File: src/rtl/fetch_unit_if.sv
// fetch_if: bundles every non-clock/reset signal of fetch_unit.
//   PC side     : PC_IN (from pc.PC_OUT), PC_ENABLE / PC_MODE / PC_D (to pc)
//   Memory side : MEM_REQ / MEM_ADDR out, MEM_ACK / MEM_RDATA in
//   Decode side : INSTR / INSTR_PC / INSTR_VALID out, INSTR_READY in
//   Redirect    : REDIRECT / REDIRECT_ADDR in
// master = fetch_unit, slave = the environment (pc, memory, decode, branch unit).
interface fetch_if;
    logic [31:0] PC_IN;
    logic        PC_ENABLE;
    logic        PC_MODE;
    logic [31:0] PC_D;
    logic        MEM_REQ;
    logic [31:0] MEM_ADDR;
    logic        MEM_ACK;
    logic [31:0] MEM_RDATA;
    logic [31:0] INSTR;
    logic [31:0] INSTR_PC;
    logic        INSTR_VALID;
    logic        INSTR_READY;
    logic        REDIRECT;
    logic [31:0] REDIRECT_ADDR;

    modport master (
        input  PC_IN, MEM_ACK, MEM_RDATA, INSTR_READY, REDIRECT, REDIRECT_ADDR,
        output PC_ENABLE, PC_MODE, PC_D, MEM_REQ, MEM_ADDR, INSTR, INSTR_PC, INSTR_VALID
    );

    modport slave (
        output PC_IN, MEM_ACK, MEM_RDATA, INSTR_READY, REDIRECT, REDIRECT_ADDR,
        input  PC_ENABLE, PC_MODE, PC_D, MEM_REQ, MEM_ADDR, INSTR, INSTR_PC, INSTR_VALID
    );
endinterface

File: src/rtl/fetch_unit.sv
// fetch_unit: instruction fetch controller driving an external program counter.
//   CLK, RES     : clock, synchronous active-high reset (shared with pc)
//   bus (master) : PC control, memory req/ack port, decode valid/ready port,
//                  redirect request (see fetch_if)
//   dbg_state_o  : current FSM state, for observation only
//
// Handshakes:
//   Memory: MEM_REQ/MEM_ADDR stay constant from the rising of MEM_REQ until the
//   single-cycle MEM_ACK pulse; MEM_RDATA is only meaningful in the ack cycle and
//   an ack while MEM_REQ=0 has no effect.
//   Decode: an instruction transfers on a cycle with INSTR_VALID=1 and
//   INSTR_READY=1; INSTR/INSTR_PC hold steady while INSTR_VALID=1 and not taken.
//   A redirect cycle voids any transfer in that same cycle.
module fetch_unit #(
    parameter logic [31:0] RESET_ADDR = 32'h1A000000
) (
    input  logic       CLK,
    input  logic       RES,
    fetch_if.master    bus,
    output logic [1:0] dbg_state_o
);
    typedef enum logic [1:0] {
        S_IDLE    = 2'd0,
        S_REQ     = 2'd1,
        S_HOLD    = 2'd2,
        S_DISCARD = 2'd3
    } state_t;

    state_t      state_q;
    logic [31:0] instr_q;
    logic [31:0] instr_pc_q;
    logic        instr_valid_q;
    // Address of a request that was in flight when a redirect arrived; the
    // memory still owes us an ack for it, so it is presented until then.
    logic [31:0] addr_hold_q;

    logic        redirect_act;

    assign redirect_act = bus.REDIRECT && !RES;

    // PC control: redirect loads the aligned target; otherwise the PC only
    // advances on the edge that captures a fetched instruction.
    always_comb begin
        bus.PC_ENABLE = 1'b0;
        bus.PC_MODE   = 1'b0;
        bus.PC_D      = 32'h0;
        if (redirect_act) begin
            bus.PC_ENABLE = 1'b1;
            bus.PC_MODE   = 1'b1;
            bus.PC_D      = {bus.REDIRECT_ADDR[31:2], 2'b00};
        end else if (!RES && (state_q == S_REQ) && bus.MEM_ACK) begin
            bus.PC_ENABLE = 1'b1;
        end
    end

    always_comb begin
        bus.MEM_REQ  = 1'b0;
        bus.MEM_ADDR = 32'h0;
        case (state_q)
            S_REQ: begin
                bus.MEM_REQ  = 1'b1;
                bus.MEM_ADDR = bus.PC_IN;
            end
            S_DISCARD: begin
                bus.MEM_REQ  = 1'b1;
                bus.MEM_ADDR = addr_hold_q;
            end
            default: begin
                bus.MEM_REQ  = 1'b0;
                bus.MEM_ADDR = 32'h0;
            end
        endcase
    end

    always_ff @(posedge CLK) begin
        if (RES) begin
            state_q       <= S_IDLE;
            instr_q       <= 32'h0;
            instr_pc_q    <= RESET_ADDR;
            instr_valid_q <= 1'b0;
            addr_hold_q   <= 32'h0;
        end else if (bus.REDIRECT) begin
            // Whatever is held or arriving now is wrong-path.
            instr_valid_q <= 1'b0;
            case (state_q)
                S_REQ: begin
                    if (bus.MEM_ACK) begin
                        state_q <= S_REQ;
                    end else begin
                        addr_hold_q <= bus.PC_IN;
                        state_q     <= S_DISCARD;
                    end
                end
                S_DISCARD: state_q <= S_DISCARD;
                default:   state_q <= S_REQ;
            endcase
        end else begin
            case (state_q)
                S_IDLE: state_q <= S_REQ;
                S_REQ: begin
                    if (bus.MEM_ACK) begin
                        instr_q       <= bus.MEM_RDATA;
                        instr_pc_q    <= bus.PC_IN;
                        instr_valid_q <= 1'b1;
                        state_q       <= S_HOLD;
                    end
                end
                S_HOLD: begin
                    if (bus.INSTR_READY) begin
                        instr_valid_q <= 1'b0;
                        state_q       <= S_REQ;
                    end
                end
                S_DISCARD: begin
                    if (bus.MEM_ACK) begin
                        state_q <= S_REQ;
                    end
                end
                default: state_q <= S_IDLE;
            endcase
        end
    end

    assign bus.INSTR       = instr_q;
    assign bus.INSTR_PC    = instr_pc_q;
    assign bus.INSTR_VALID = instr_valid_q;
    assign dbg_state_o     = state_q;
endmodule
File: src/flat_wrapper.sv
// flat-port wrapper written by rule: the top's interface ports become plain ports
module fetch_unit_flat 
#(
    parameter logic [31:0] RESET_ADDR = 32'h1A000000
)
  (CLK, RES, dbg_state_o, bus_PC_IN, bus_MEM_ACK, bus_MEM_RDATA, bus_INSTR_READY, bus_REDIRECT, bus_REDIRECT_ADDR, bus_PC_ENABLE, bus_PC_MODE, bus_PC_D, bus_MEM_REQ, bus_MEM_ADDR, bus_INSTR, bus_INSTR_PC, bus_INSTR_VALID);
  fetch_if bus_i ();
  input  logic CLK;
  input  logic RES;
  output logic [1:0] dbg_state_o;
  input wire logic [$bits(bus_i.PC_IN)-1:0] bus_PC_IN;
  input wire logic [$bits(bus_i.MEM_ACK)-1:0] bus_MEM_ACK;
  input wire logic [$bits(bus_i.MEM_RDATA)-1:0] bus_MEM_RDATA;
  input wire logic [$bits(bus_i.INSTR_READY)-1:0] bus_INSTR_READY;
  input wire logic [$bits(bus_i.REDIRECT)-1:0] bus_REDIRECT;
  input wire logic [$bits(bus_i.REDIRECT_ADDR)-1:0] bus_REDIRECT_ADDR;
  output wire logic [$bits(bus_i.PC_ENABLE)-1:0] bus_PC_ENABLE;
  output wire logic [$bits(bus_i.PC_MODE)-1:0] bus_PC_MODE;
  output wire logic [$bits(bus_i.PC_D)-1:0] bus_PC_D;
  output wire logic [$bits(bus_i.MEM_REQ)-1:0] bus_MEM_REQ;
  output wire logic [$bits(bus_i.MEM_ADDR)-1:0] bus_MEM_ADDR;
  output wire logic [$bits(bus_i.INSTR)-1:0] bus_INSTR;
  output wire logic [$bits(bus_i.INSTR_PC)-1:0] bus_INSTR_PC;
  output wire logic [$bits(bus_i.INSTR_VALID)-1:0] bus_INSTR_VALID;
  assign bus_i.PC_IN = bus_PC_IN;
  assign bus_i.MEM_ACK = bus_MEM_ACK;
  assign bus_i.MEM_RDATA = bus_MEM_RDATA;
  assign bus_i.INSTR_READY = bus_INSTR_READY;
  assign bus_i.REDIRECT = bus_REDIRECT;
  assign bus_i.REDIRECT_ADDR = bus_REDIRECT_ADDR;
  assign bus_PC_ENABLE = bus_i.PC_ENABLE;
  assign bus_PC_MODE = bus_i.PC_MODE;
  assign bus_PC_D = bus_i.PC_D;
  assign bus_MEM_REQ = bus_i.MEM_REQ;
  assign bus_MEM_ADDR = bus_i.MEM_ADDR;
  assign bus_INSTR = bus_i.INSTR;
  assign bus_INSTR_PC = bus_i.INSTR_PC;
  assign bus_INSTR_VALID = bus_i.INSTR_VALID;
  fetch_unit #(.RESET_ADDR(RESET_ADDR)) u_core (.CLK(CLK), .RES(RES), .bus(bus_i), .dbg_state_o(dbg_state_o));
endmodule
File: config.mk
export PLATFORM = ihp-sg13g2
export DESIGN_NAME = fetch_unit_flat
export DESIGN_NICKNAME = d
export VERILOG_FILES = /design/src/rtl/fetch_unit_if.sv /design/src/rtl/fetch_unit.sv /design/src/flat_wrapper.sv
export SDC_FILE = /design/constraint.sdc
export NUM_CORES = 1
export LEC_CHECK = 0
export BUFFER_PORTS_ARGS = -buffer_cell sg13g2_buf_2
export CAP_MARGIN = 20
export CELL_PAD_IN_SITES_DETAIL_PLACEMENT = 0
export CELL_PAD_IN_SITES_GLOBAL_PLACEMENT = 1
export CORE_MARGIN = 20
export CORE_UTILIZATION = 39
export DETAILED_ROUTE_END_ITERATION = 8
export GPL_TIMING_DRIVEN = 0
export PLACE_DENSITY = 0.86
export SETUP_SLACK_MARGIN = 0.2
export SLEW_MARGIN = 5
export SYNTH_ARGS = -nofsm -noshare
export SYNTH_HDL_FRONTEND = slang
export SYNTH_SLANG_ARGS = --single-unit
File: constraint.sdc
create_clock -name CLK -period 1 [get_ports CLK]
set_input_delay 0.15 -clock CLK [delete_from_list [all_inputs] [get_ports CLK]]
set_output_delay 0.15 -clock CLK [all_outputs]
set_load 0.005 [all_outputs]
# Yosys cells after proc, flatten, opt, wreduce, memory -nomap -nowiden
# Cells that the tools add are included.
# op_classes
n_eq_ne	8
n_bitwise	2
reduce_logical	12
n_mux	16
# op_table
operator	n
$pmux W32 S2	1
$mux W32	1
$reduce_and A3 Y1	4
$mux W2	5
$ne A3 B3 Y1 const B	3
$pmux W2 S4	1
$mux W1	6
$eq A2 B2 Y1 const B	2
$ne A2 B2 Y1 const B	2
$pmux W2 S2	1
$reduce_or A2 Y1	2
$logic_and A1 B1 Y1	3
$eq A2 B1 Y1 const B	1
$logic_not A2 Y1	1
$not A1 Y1	2
$pmux W1 S2	1
$reduce_bool A2 Y1	1
$logic_not A1 Y1	1
# totals
elab_cells	43
inputBits	101
ff_bits	99
out_inout_bits	134

# Depth between registers and ports, before layout
# Gate-level depths: netlist of the first run.
# logic_depth
depth_word	5
ltp_mapped	7
mapped_depth_nobuf	3

# Worst setup path before layout of the first run
# No wires, ideal clock.
# synth_path
path_type	reg2out
from	register u_core.state_q[1], in the netlist u_core.dbg_state_o[1]
to	output port bus_MEM_ADDR[10]
required_time_ns	0.850
n_path_buf	2
arrival_ns	0.686
setup_slack_ns	0.164
path_stages_with_launch	5
path_cell_list	dfrbpq_1 > buf_8 > buf_2 > mux2_1 > and2_1
# synth_via
elab_chain_cells	2
word_cells_on_any_way	3
classes_between	2 x eq/ne; 1 x mux
# synth_lines
element	line_no	source
start, declared	fetch_unit.sv:29	state_t state_q;
start signal, assigned	fetch_unit.sv:77	state_q <= S_IDLE;
start signal, assigned	fetch_unit.sv:88	state_q <= S_REQ;
start signal, assigned	fetch_unit.sv:91	state_q <= S_DISCARD;
$eq A2 B2 Y1 or $eq A2 B1 Y1 (tied branches)	fetch_unit.sv:59	case (state_q)
$pmux W32 S2 (*)	fetch_unit.sv:59	
end, declared	flat_wrapper.sv:21	output wire logic [$bits(bus_i.MEM_ADDR)-1:0] bus_MEM_ADDR;
# Mark *: on every way between the ends. The rest lies on a longest branch, timed or not.

# Final worst setup path of the first run
# layout_path
from	register u_core.state_q[1], in the netlist u_core.dbg_state_o[1]
to	output port bus_MEM_ADDR[8]
# The elaborated chain is that of the path after synthesis.

==> results.cfg, run 1 <==
[floorplanning]
die_y_um = 199.0
die_width_um = 199.0
num_rows = 41
io_pins = 235
start_util_pct = 40.15
tap_cells = 0
dieArea_sq_um = 39590
fp.coreArea_sq_um = 24550

[timing]
drv_fanout = 1
fin_ws_ps = -287.0
finalCriticalPeriod_ps = 1287
timing.fmax_ghz = 0.7770
fin_tns_setup_ps = -17790
worst_pin_slew_ps = 233.5
slew_viol_final = 0
final_hold_viol_count = 0
fin_crit_sh_pct = 128.7
setup_viol = 127
worst_slew_margin_rel_pct = 90.69
skew_ps = 3.205
rsz0062_at_grt = yes

[synth]
synth_compound_area_share_pct = 18.08
syn_area_sq_um = 9856
synthSimpleGateAreaFrac_pct = 16.27
synthTopCellsByArea = dfrbpq_1 49%, a21oi_1 8.9%, o21ai_1 8.9%
synth_comb_area_leader = compound AO/OA/AOI/OAI gates
synth_seq_area_share_pct = 49.21
ys_warn_count = 1
synth_mux_area_share_pct = 6.075
synth.avg_cell_area_sq_um = 17.17
synth_xor_area_share_pct = 0
ys_seq_elements = 99
synthDistinctLibCells = 23
syn_inst = 574
yosysTopAreaCell = dfrbpq_1
synth_top_area_share_pct = 49.21

[layout]
fin_util_pct = 66.78
syn_to_final_growth_pct = 66.35
fillers = 1169
register_area_sq_um = 4854
final_area_sq_um = 16390
nNetsFinal = 1132
antenna_cells = 0
drive_gt1_share_pct = 36.47
multiInputGateArea_sq_um = 4050

[detailed_routing]
drc = 0
ant_nets = 0
metal2_length_um = 15490
first_pass_iters = 4
drtIter0Drc = 263
dr_wl_metal4_um = 506
avgRoutedWirePerCell_um = 29.06
num_vias = 5620
routed_via_density = 5.393
routed.top_layer = Metal4
routed_wl_um = 30280
wl_metal3_um = 14290

[placed_design]
place_congestion = 0.6385
io_buffers = 230
placed_area_sq_um = 13140
dp_hpwl_um = 22870

[clock_tree]
cts-root-buf = buf_8
cts_tree = built
cts_num_sinks = 99
path_clk_slew_ps = 30
insertion_delay_ps = 300
htree_levels = 4
cts_buffer_depth = 2
cts_buffers = 17

[setup_path]
worst_ep_arrival_time_ps = 1140
end_kind = output port
worstPathRequired_ps = 850
start_kind = flip-flop
critPathKind = reg2out
cp_max_fo = 8

[job]
max_cap_violations = 0

[grt]
grt_antenna_before_repair = 0
grt-ovfl-total = 0
grt_pass1_wl_um = 44560
grt_usage_pct = 10.18
grt_pass1_vias = 6036
grt_max_degree = 17

[power]
power.leakage_nw = 681.5
pwr_density_cell_nw_per_um2 = 691.9
irDropWorstVdd_v = 0.02072

[run_status]
outcome = finished, violations left
failed_checks = max-fanout violations, negative setup slack

[worst_hold_path]
min_path_type = in2reg
==> where the power goes <==
group,switching (mW),internal (mW)
Combinational,0.816,1.28
Sequential,0.0433,5.51
Clock,1.25,2.44
Total,2.11,9.23
==> final cells by class <==
type | instances | area share, %
plain buffers | 69 | 9.174
clock buffers | 17 | 4.571
clock inverters | 13 | 0.4316
inverters | 1 | 0.1107
multi-input cells | 403 | 24.70
flip-flops and latches | 99 | 29.60
tie cells | 101 | 4.471
repair buffers | 339 | 26.94
==> path summary, 6_finish.rpt <==
check                        start                      to  slack [ps]  cells past startpoint
min              bus_MEM_RDATA[26]    u_core.bus.INSTR[26]          20                      3
max reg2reg  u_core.dbg_state_o[1]  u_core.addr_hold_q[21]        -180                     11
max          u_core.dbg_state_o[1]         bus_MEM_ADDR[8]        -290                      7
min reg2reg    u_core.bus.INSTR[9]     u_core.bus.INSTR[9]         300                      2
==> logic make-up (layout without fill, tap and decap cells) <==
logic type / count (synthesis) / in the layout
buffers and inverters: 70 / 439
other: 2 / 101
muxes: 33 / 33
DFF: 99 / 99
AOI/OAI and AO/OA: 196 / 196
and+or+nand+nor: 174 / 174
==> stage by stage <==
step	setup slack [ps]	hold slack, ps	power [mW]	cells
floorplan	187.2	259.3	6.310	673
global placement	23.39	294.7	6.821	903
detailed placement	-717.2	295.9	6.915	965
CTS	-289.9	1.714	11.33	1037
global route	-347.2	0.9827	11.69	1042
finish	-287.0	24.02	11.34	1042
==> routing by layer <==
metal | track usage [%] | vias up
Metal4 | 0.06788 | 0
Metal2 | 24.46 | 2609
Metal5 | 0 | -
Metal3 | 17.00 | 78
Metal1 | - | 2933
==> sequential cells by signal, summed over array words and instances (netlist names) <==
register	count
u_core.addr_hold_q	32
u_core.dbg_state_o	2
u_core.bus.INSTR_VALID	1
u_core.bus.INSTR_PC	32
u_core.bus.INSTR	32
==> layout by cell type (no fill, tap or decap), types with 3 or more instances in the layout <==
| cell type | count |
|---|---|
| buf_1 | 60 |
| a21oi_1 | 86 |
| and2_1 | 62 |
| dfrbpq_1 | 97 |
| nand3b_1 | 4 |
| buf_16 | 63 |
| tiehi | 99 |
| buf_4 | 13 |
| o21ai_1 | 97 |
| inv_1 | 13 |
| nand3_1 | 96 |
| buf_8 | 37 |
| buf_2 | 248 |
| nor2b_1 | 3 |
| dlygate4sd3_1 | 4 |
| a21oi_2 | 11 |
| mux2_1 | 33 |
==> worst max-delay path, cell delays in order (launching register included) <==
cell and delay, ps:
dfrbpq_2 190, buf_8 80, buf_16 80, buf_16 70, buf_16 70, mux2_1 130, and2_1 100, buf_2 90
==> synth_stat cells (all sizes together) <==
library cell	count
a22oi	2
tiehi	1
nor2b	5
mux2	33
and2	62
o21ai	97
dfrbpq	99
inv	1
buf	69
nand3b	4
nor2	2
nand2	1
a21oi	97
nand3	96
tielo	1
nand2b	4
==> what timing repair did <==
item | CTS | global route
hold buffers | 3 | 1
pin swaps | 175 | 110
hold endpoints to repair | 3 | 1
gates resized for setup | 197 | 18
setup endpoints to repair | 164 | 165
setup buffers | 39 | 4
No activity file was read; power rests on OpenSTA's default activity.
==> run 2: changes to the inputs <==
--- a/constraint.sdc
+++ b/constraint.sdc
@@ -3,2 +3,2 @@
 set_output_delay 0.15 -clock CLK [all_outputs]
-set_load 0.005 [all_outputs]
+set_load 0.02 [all_outputs]
==> run 2 against run 1 <==
The flow still finishes with violations (max-fanout violations, negative setup slack). Clock skew up 12 ps. Via count rose by 5.8%. Sequential share of layout area is 3.0 points lower. Worst hold slack better by 11 ps. Critical path type unchanged.
==> results.cfg, run 2 (synthesis gave the netlist of run 1 again) <==
[clock_tree]
htree_levels = 4
cts_buffers = 17
insertion_delay_ps = 310
cts_buffer_depth = 2
cts_tree = built
path_clk_slew_ps = 30
cts-root-buf = buf_8
cts_num_sinks = 99

[detailed_routing]
avgRoutedWirePerCell_um = 30.70
drc = 0
first_pass_iters = 4
ant_nets = 0
routed_wl_um = 32720
drtIter0Drc = 389
routed_via_density = 5.577
num_vias = 5945

[floorplanning]
start_util_pct = 40.15
die_width_um = 199.0
io_pins = 235
tap_cells = 0
die_y_um = 199.0
fp.coreArea_sq_um = 24550
dieArea_sq_um = 39590
num_rows = 41

[power]
power_switching_mw = 2.324
power.leakage_nw = 637.6
p_seq_share_pct = 46.9
p_comb_share_pct = 22.1
pwr_density_cell_nw_per_um2 = 645.5
netSwitchingFraction_pct = 19.50
clock_power_share_pct = 31.1
intPower_mw = 9.593
irDropWorstVdd_v = 0.01276

[setup_path]
start_kind = flip-flop
cp_max_fo = 5
ff2ff_setup_slack_ps = -250
end_kind = output port
worst_ep_arrival_time_ps = 1140
worstPathRequired_ps = 850
critPathKind = reg2out

[grt]
grt_pass1_vias = 5991
grt_pass1_wl_um = 44300
grt_usage_pct = 10.12
grt-ovfl-total = 0
grt_antenna_before_repair = 0
grt_max_degree = 17

[layout]
final_common_cell = buf_2
fillers = 941
antenna_cells = 0
final_area_sq_um = 18460
nNetsFinal = 1156
mostFrequentLayoutCells = 145 x buf_2, 138 x buf_8, 99 x tiehi, 97 x o21ai_1, 96 x nand3_1
syn_to_final_growth_pct = 87.33
drive_gt1_share_pct = 42.40
fin_cells = 1066

[placed_design]
io_buffers = 230
place_congestion = 0.6395
dp_hpwl_um = 22910
placed_area_sq_um = 13210
placed_cells = 965

[timing]
timing.fmax_ghz = 0.7765
rsz0062_at_grt = yes
slew_viol_final = 0
fin_crit_sh_pct = 128.8
skew_ps = 15.51
holdWs_ps = 34.63
setup_viol = 130
final_hold_viol_count = 0
fin_ws_ps = -287.8
drv_fanout = 1
worst_pin_slew_ps = 224.2
worst_slew_margin_rel_pct = 91.06
finalCriticalPeriod_ps = 1288

[job]
max_cap_violations = 0

[run_status]
failed_checks = max-fanout violations, negative setup slack
outcome = finished, violations left

[worst_hold_path]
min_path_type = in2reg
-- run 2: routing by layer --
layer   part of all wire [%]  GRT usage [%]  wire, um
Metal5                     0              0         0
Metal4                   2.6         0.1584       867
Metal3                    41          15.79     13560
Metal2                    56          25.65     18300
-- run 2: power groups by stage --
stage | clock network, mW | registers, mW | logic (mW)
2_1_floorplan | 0 | 5.65 | 0.810
3_3_place_gp | 0 | 5.60 | 1.37
3_5_place_dp | 0 | 5.61 | 1.46
4_1_cts | 3.73 | 5.55 | 2.14
5_1_grt | 3.91 | 5.59 | 2.76
6_report | 3.70 | 5.59 | 2.63
-- run 2: what timing repair did --
action                                  CTS  global route
endpoints found under the setup margin  163           202
pin swaps                               139            99
hold buffers                              0            23
resized for setup                       227           148
setup buffers                            20            28
endpoints found under the hold margin     0            25
-- run 2: path summary, 6_finish.rpt --
path / from / endpoint / cells after the start
worst max register to register: u_core.dbg_state_o[1] / u_core.bus.INSTR[4] / 11
worst min register to register: u_core.addr_hold_q[2] / u_core.addr_hold_q[2] / 2
worst min-delay path: bus_MEM_RDATA[22] / u_core.bus.INSTR[22] / 3
worst max-delay path: u_core.dbg_state_o[1] / bus_MEM_ADDR[31] / 7
-- run 2: area by class of cell --
| class | instances | area, sq um | share of cell area [%] |
|---|---|---|---|
| tie cells | 101 | 733.0 | 3.970 |
| inverters | 1 | 18.14 | 0.09827 |
| clock buffers | 17 | 749.3 | 4.059 |
| repair buffers | 363 | 6419 | 34.77 |
| multi-input cells | 403 | 4086 | 22.13 |
| flip-flops and latches | 99 | 4917 | 26.63 |
| clock inverters | 13 | 70.76 | 0.3833 |
| plain buffers | 69 | 1470 | 7.960 |
-- run 2: through the flow --
step / total power, mW / utilization, % / TNS [ps] / setup slack, ps
floorplan: 6.458 / - / 0 / 159.2
global placement: 6.975 / 51.99 / -122.5 / -20.85
detailed placement: 7.062 / 53.82 / -43770 / -502.1
CTS: 11.42 / 66.81 / -13880 / -295.0
global route: 12.25 / 75.21 / -33050 / -365.3
finish: 11.92 / 75.21 / -24590 / -287.8
-- run 2: worst max-delay path, cell delays in order, from the launching register on --
cell and delay (ps):
dfrbpq_2 190, buf_8 70, buf_16 70, buf_1 90, buf_8 80, mux2_1 150, and2_1 90, buf_8 90
==> run 3: changes to the inputs <==
==> constraint.sdc (replaced) <==
create_clock -name CLK -period 1 [get_ports CLK]
set_input_delay 0.25 -clock CLK [delete_from_list [all_inputs] [get_ports CLK]]
set_output_delay 0.25 -clock CLK [all_outputs]
set_load 0.02 [all_outputs]
==> run 3 against run 2 <==
Core utilization rose by 2.3 points. Final cell count rose by 2.8%. The run still ends with max-fanout violations, negative setup slack unresolved. Count of clock-buffer cells in the layout did not move. Global-route usage rose by 0.76 points. Via count rose by 2.8%. Sequential power barely moved. First-iteration DRC count fell by 11%. Combinational power barely moved. Non-clock buffer count rose by 30. Setup slack got worse by 100 ps. Critical path depth did not move. Critical endpoint is now bus_MEM_ADDR[27].
==> results.cfg, run 3 (synthesis gave the netlist of run 1 again) <==
[power]
power.leakage_nw = 613.0
pwr_density_cell_nw_per_um2 = 628.2
irDropWorstVdd_v = 0.01005

[setup_path]
cp_top_family = buffers and inverters
r2r-end = u_core.bus.INSTR[27]
critPathKind = reg2out
cp_num_buf_inv = 5
start_kind = flip-flop
r2r_start = u_core.dbg_state_o[1]
ff2ff_setup_slack_ps = -270
rr_worst_depth = 11
cp_max_fo = 8
end_kind = output port
crit_chain = buf_8 > buf_16 > buf_16 > buf_16 > mux2_1 > and2_2 > buf_8
worstPathRequired_ps = 750
crit_path_max_incr_delay_ps = 190
cpMostUsedCell = buf_16
worst_ep_arrival_time_ps = 1140
critPathSlowestCell = dfrbpq_2

[placed_design]
placed_area_sq_um = 13520
place_congestion = 0.5604
dp_hpwl_um = 23320
io_buffers = 230

[clock_tree]
cts-root-buf = buf_8
cts_tree = built
cts_buffers = 17
insertion_delay_ps = 300
cts_buffer_depth = 2
path_clk_slew_ps = 30
cts_hold_buf = 0
htree_levels = 4
cts_num_sinks = 99

[run_status]
failed_checks = max-fanout violations, negative setup slack
outcome = finished, violations left

[detailed_routing]
drc = 0
metal2_length_um = 19270
avgRoutedWirePerCell_um = 30.90
ant_nets = 0
routed_via_density = 5.578
wl_metal3_um = 13460
routed_wl_um = 33870
first_pass_iters = 5
drtIter0Drc = 345
num_vias = 6113
dr_wl_metal4_um = 1114

[job]
max_cap_violations = 0

[grt]
grt_max_degree = 17
grt_pass1_vias = 6202
grt_usage_pct = 10.87
grt_pass1_wl_um = 47940
grt_antenna_before_repair = 0
grt-ovfl-total = 0

[timing]
fin_crit_sh_pct = 139.3
fin_tns_setup_ps = -30630
rsz0062_at_grt = yes
final_hold_viol_count = 0
timing.fmax_ghz = 0.7180
setup_viol = 164
finalCriticalPeriod_ps = 1393
fin_ws_ps = -392.8
skew_ps = 4.865
drv_fanout = 1
holdWs_ps = 117.6
worst_slew_margin_rel_pct = 91.37
slew_viol_final = 0
worst_pin_slew_ps = 216.4

[worst_hold_path]
min_path_type = in2reg
min_path_cells = 3
min-delay-start = bus_MEM_RDATA[9]
worstHoldEndpoint = u_core.bus.INSTR[9]

[floorplanning]
tap_cells = 0
die_y_um = 199.0
num_rows = 41
fp.coreArea_sq_um = 24550
io_pins = 235
start_util_pct = 40.15
die_width_um = 199.0
dieArea_sq_um = 39590

[layout]
syn_to_final_growth_pct = 93.04
mostFrequentLayoutCells = 181 x buf_8, 123 x buf_2, 103 x buf_1, 99 x tiehi, 97 x o21ai_1
final_area_sq_um = 19030
nNetsFinal = 1186
fin_util_pct = 77.50
antenna_cells = 0
final_common_cell = buf_8
drive_gt1_share_pct = 46.90
run 3: changes by cell type in the layout (fill, tap and decap cells not counted), sizes merged:
cell,previous run,this run
buf,426,479
dlygate4sd3,23,0
run 3: worst max-delay path by stage:
stage               depth (start not counted)                to  slack [ps]             startpoint
CTS                                         7   bus_MEM_ADDR[8]        -400  u_core.dbg_state_o[1]
global placement                            6      bus_PC_D[26]        -160           bus_REDIRECT
floorplan                                   4  bus_MEM_ADDR[10]          90  u_core.dbg_state_o[1]
detailed placement                          7   bus_MEM_ADDR[8]        -570  u_core.dbg_state_o[1]
global route                                7  bus_MEM_ADDR[25]        -470  u_core.dbg_state_o[1]
finish                                      7  bus_MEM_ADDR[27]        -390  u_core.dbg_state_o[1]
run 3: cell type report:
cell class	count	area (sq um)
clock inverter	13	70.76
inverter	1	34.47
timing repair buffer	393	6746
multi-input combinational	403	4128
clock buffer	17	749.3
fill	945	5523
buffer	69	1595
tie	101	733.0
sequential	99	4970
run 3: report_power, final:
part           internal, mW  switching, mW  total [mW]
registers              5.54         0.0620        5.60
clock network          2.43           1.26        3.70
logic                  1.63           1.01        2.65
run 3: tightest hold or removal path, cell delays in order:
cell and delay, ps:
buf_2 60, nand3_1 30, a21oi_1 50
run 3: what timing repair did:
| action | in CTS | in global routing |
|---|---|---|
| setup buffers | 76 | 25 |
| resized for setup | 372 | 30 |
| pin swaps | 89 | 127 |
| setup endpoints to repair | 231 | 231 |
run 3: through the flow:
stage | total power [mW] | setup slack, ps | instances
final | 11.95 | -392.8 | 1096
after global routing | 12.29 | -473.7 | 1096
after CTS | 11.79 | -399.0 | 1071
after detailed placement | 7.145 | -571.2 | 965
after global placement | 7.059 | -161.4 | 903
after floorplan | 6.537 | 93.06 | 673
run 3: metal layers:
layer,up-vias,track usage (%),share of wire [%]
Metal5,-,0,0.059
Metal4,2,0.2715,3.3
Metal3,180,15.76,40
Metal2,2893,29.02,57
Metal1,3038,-,-
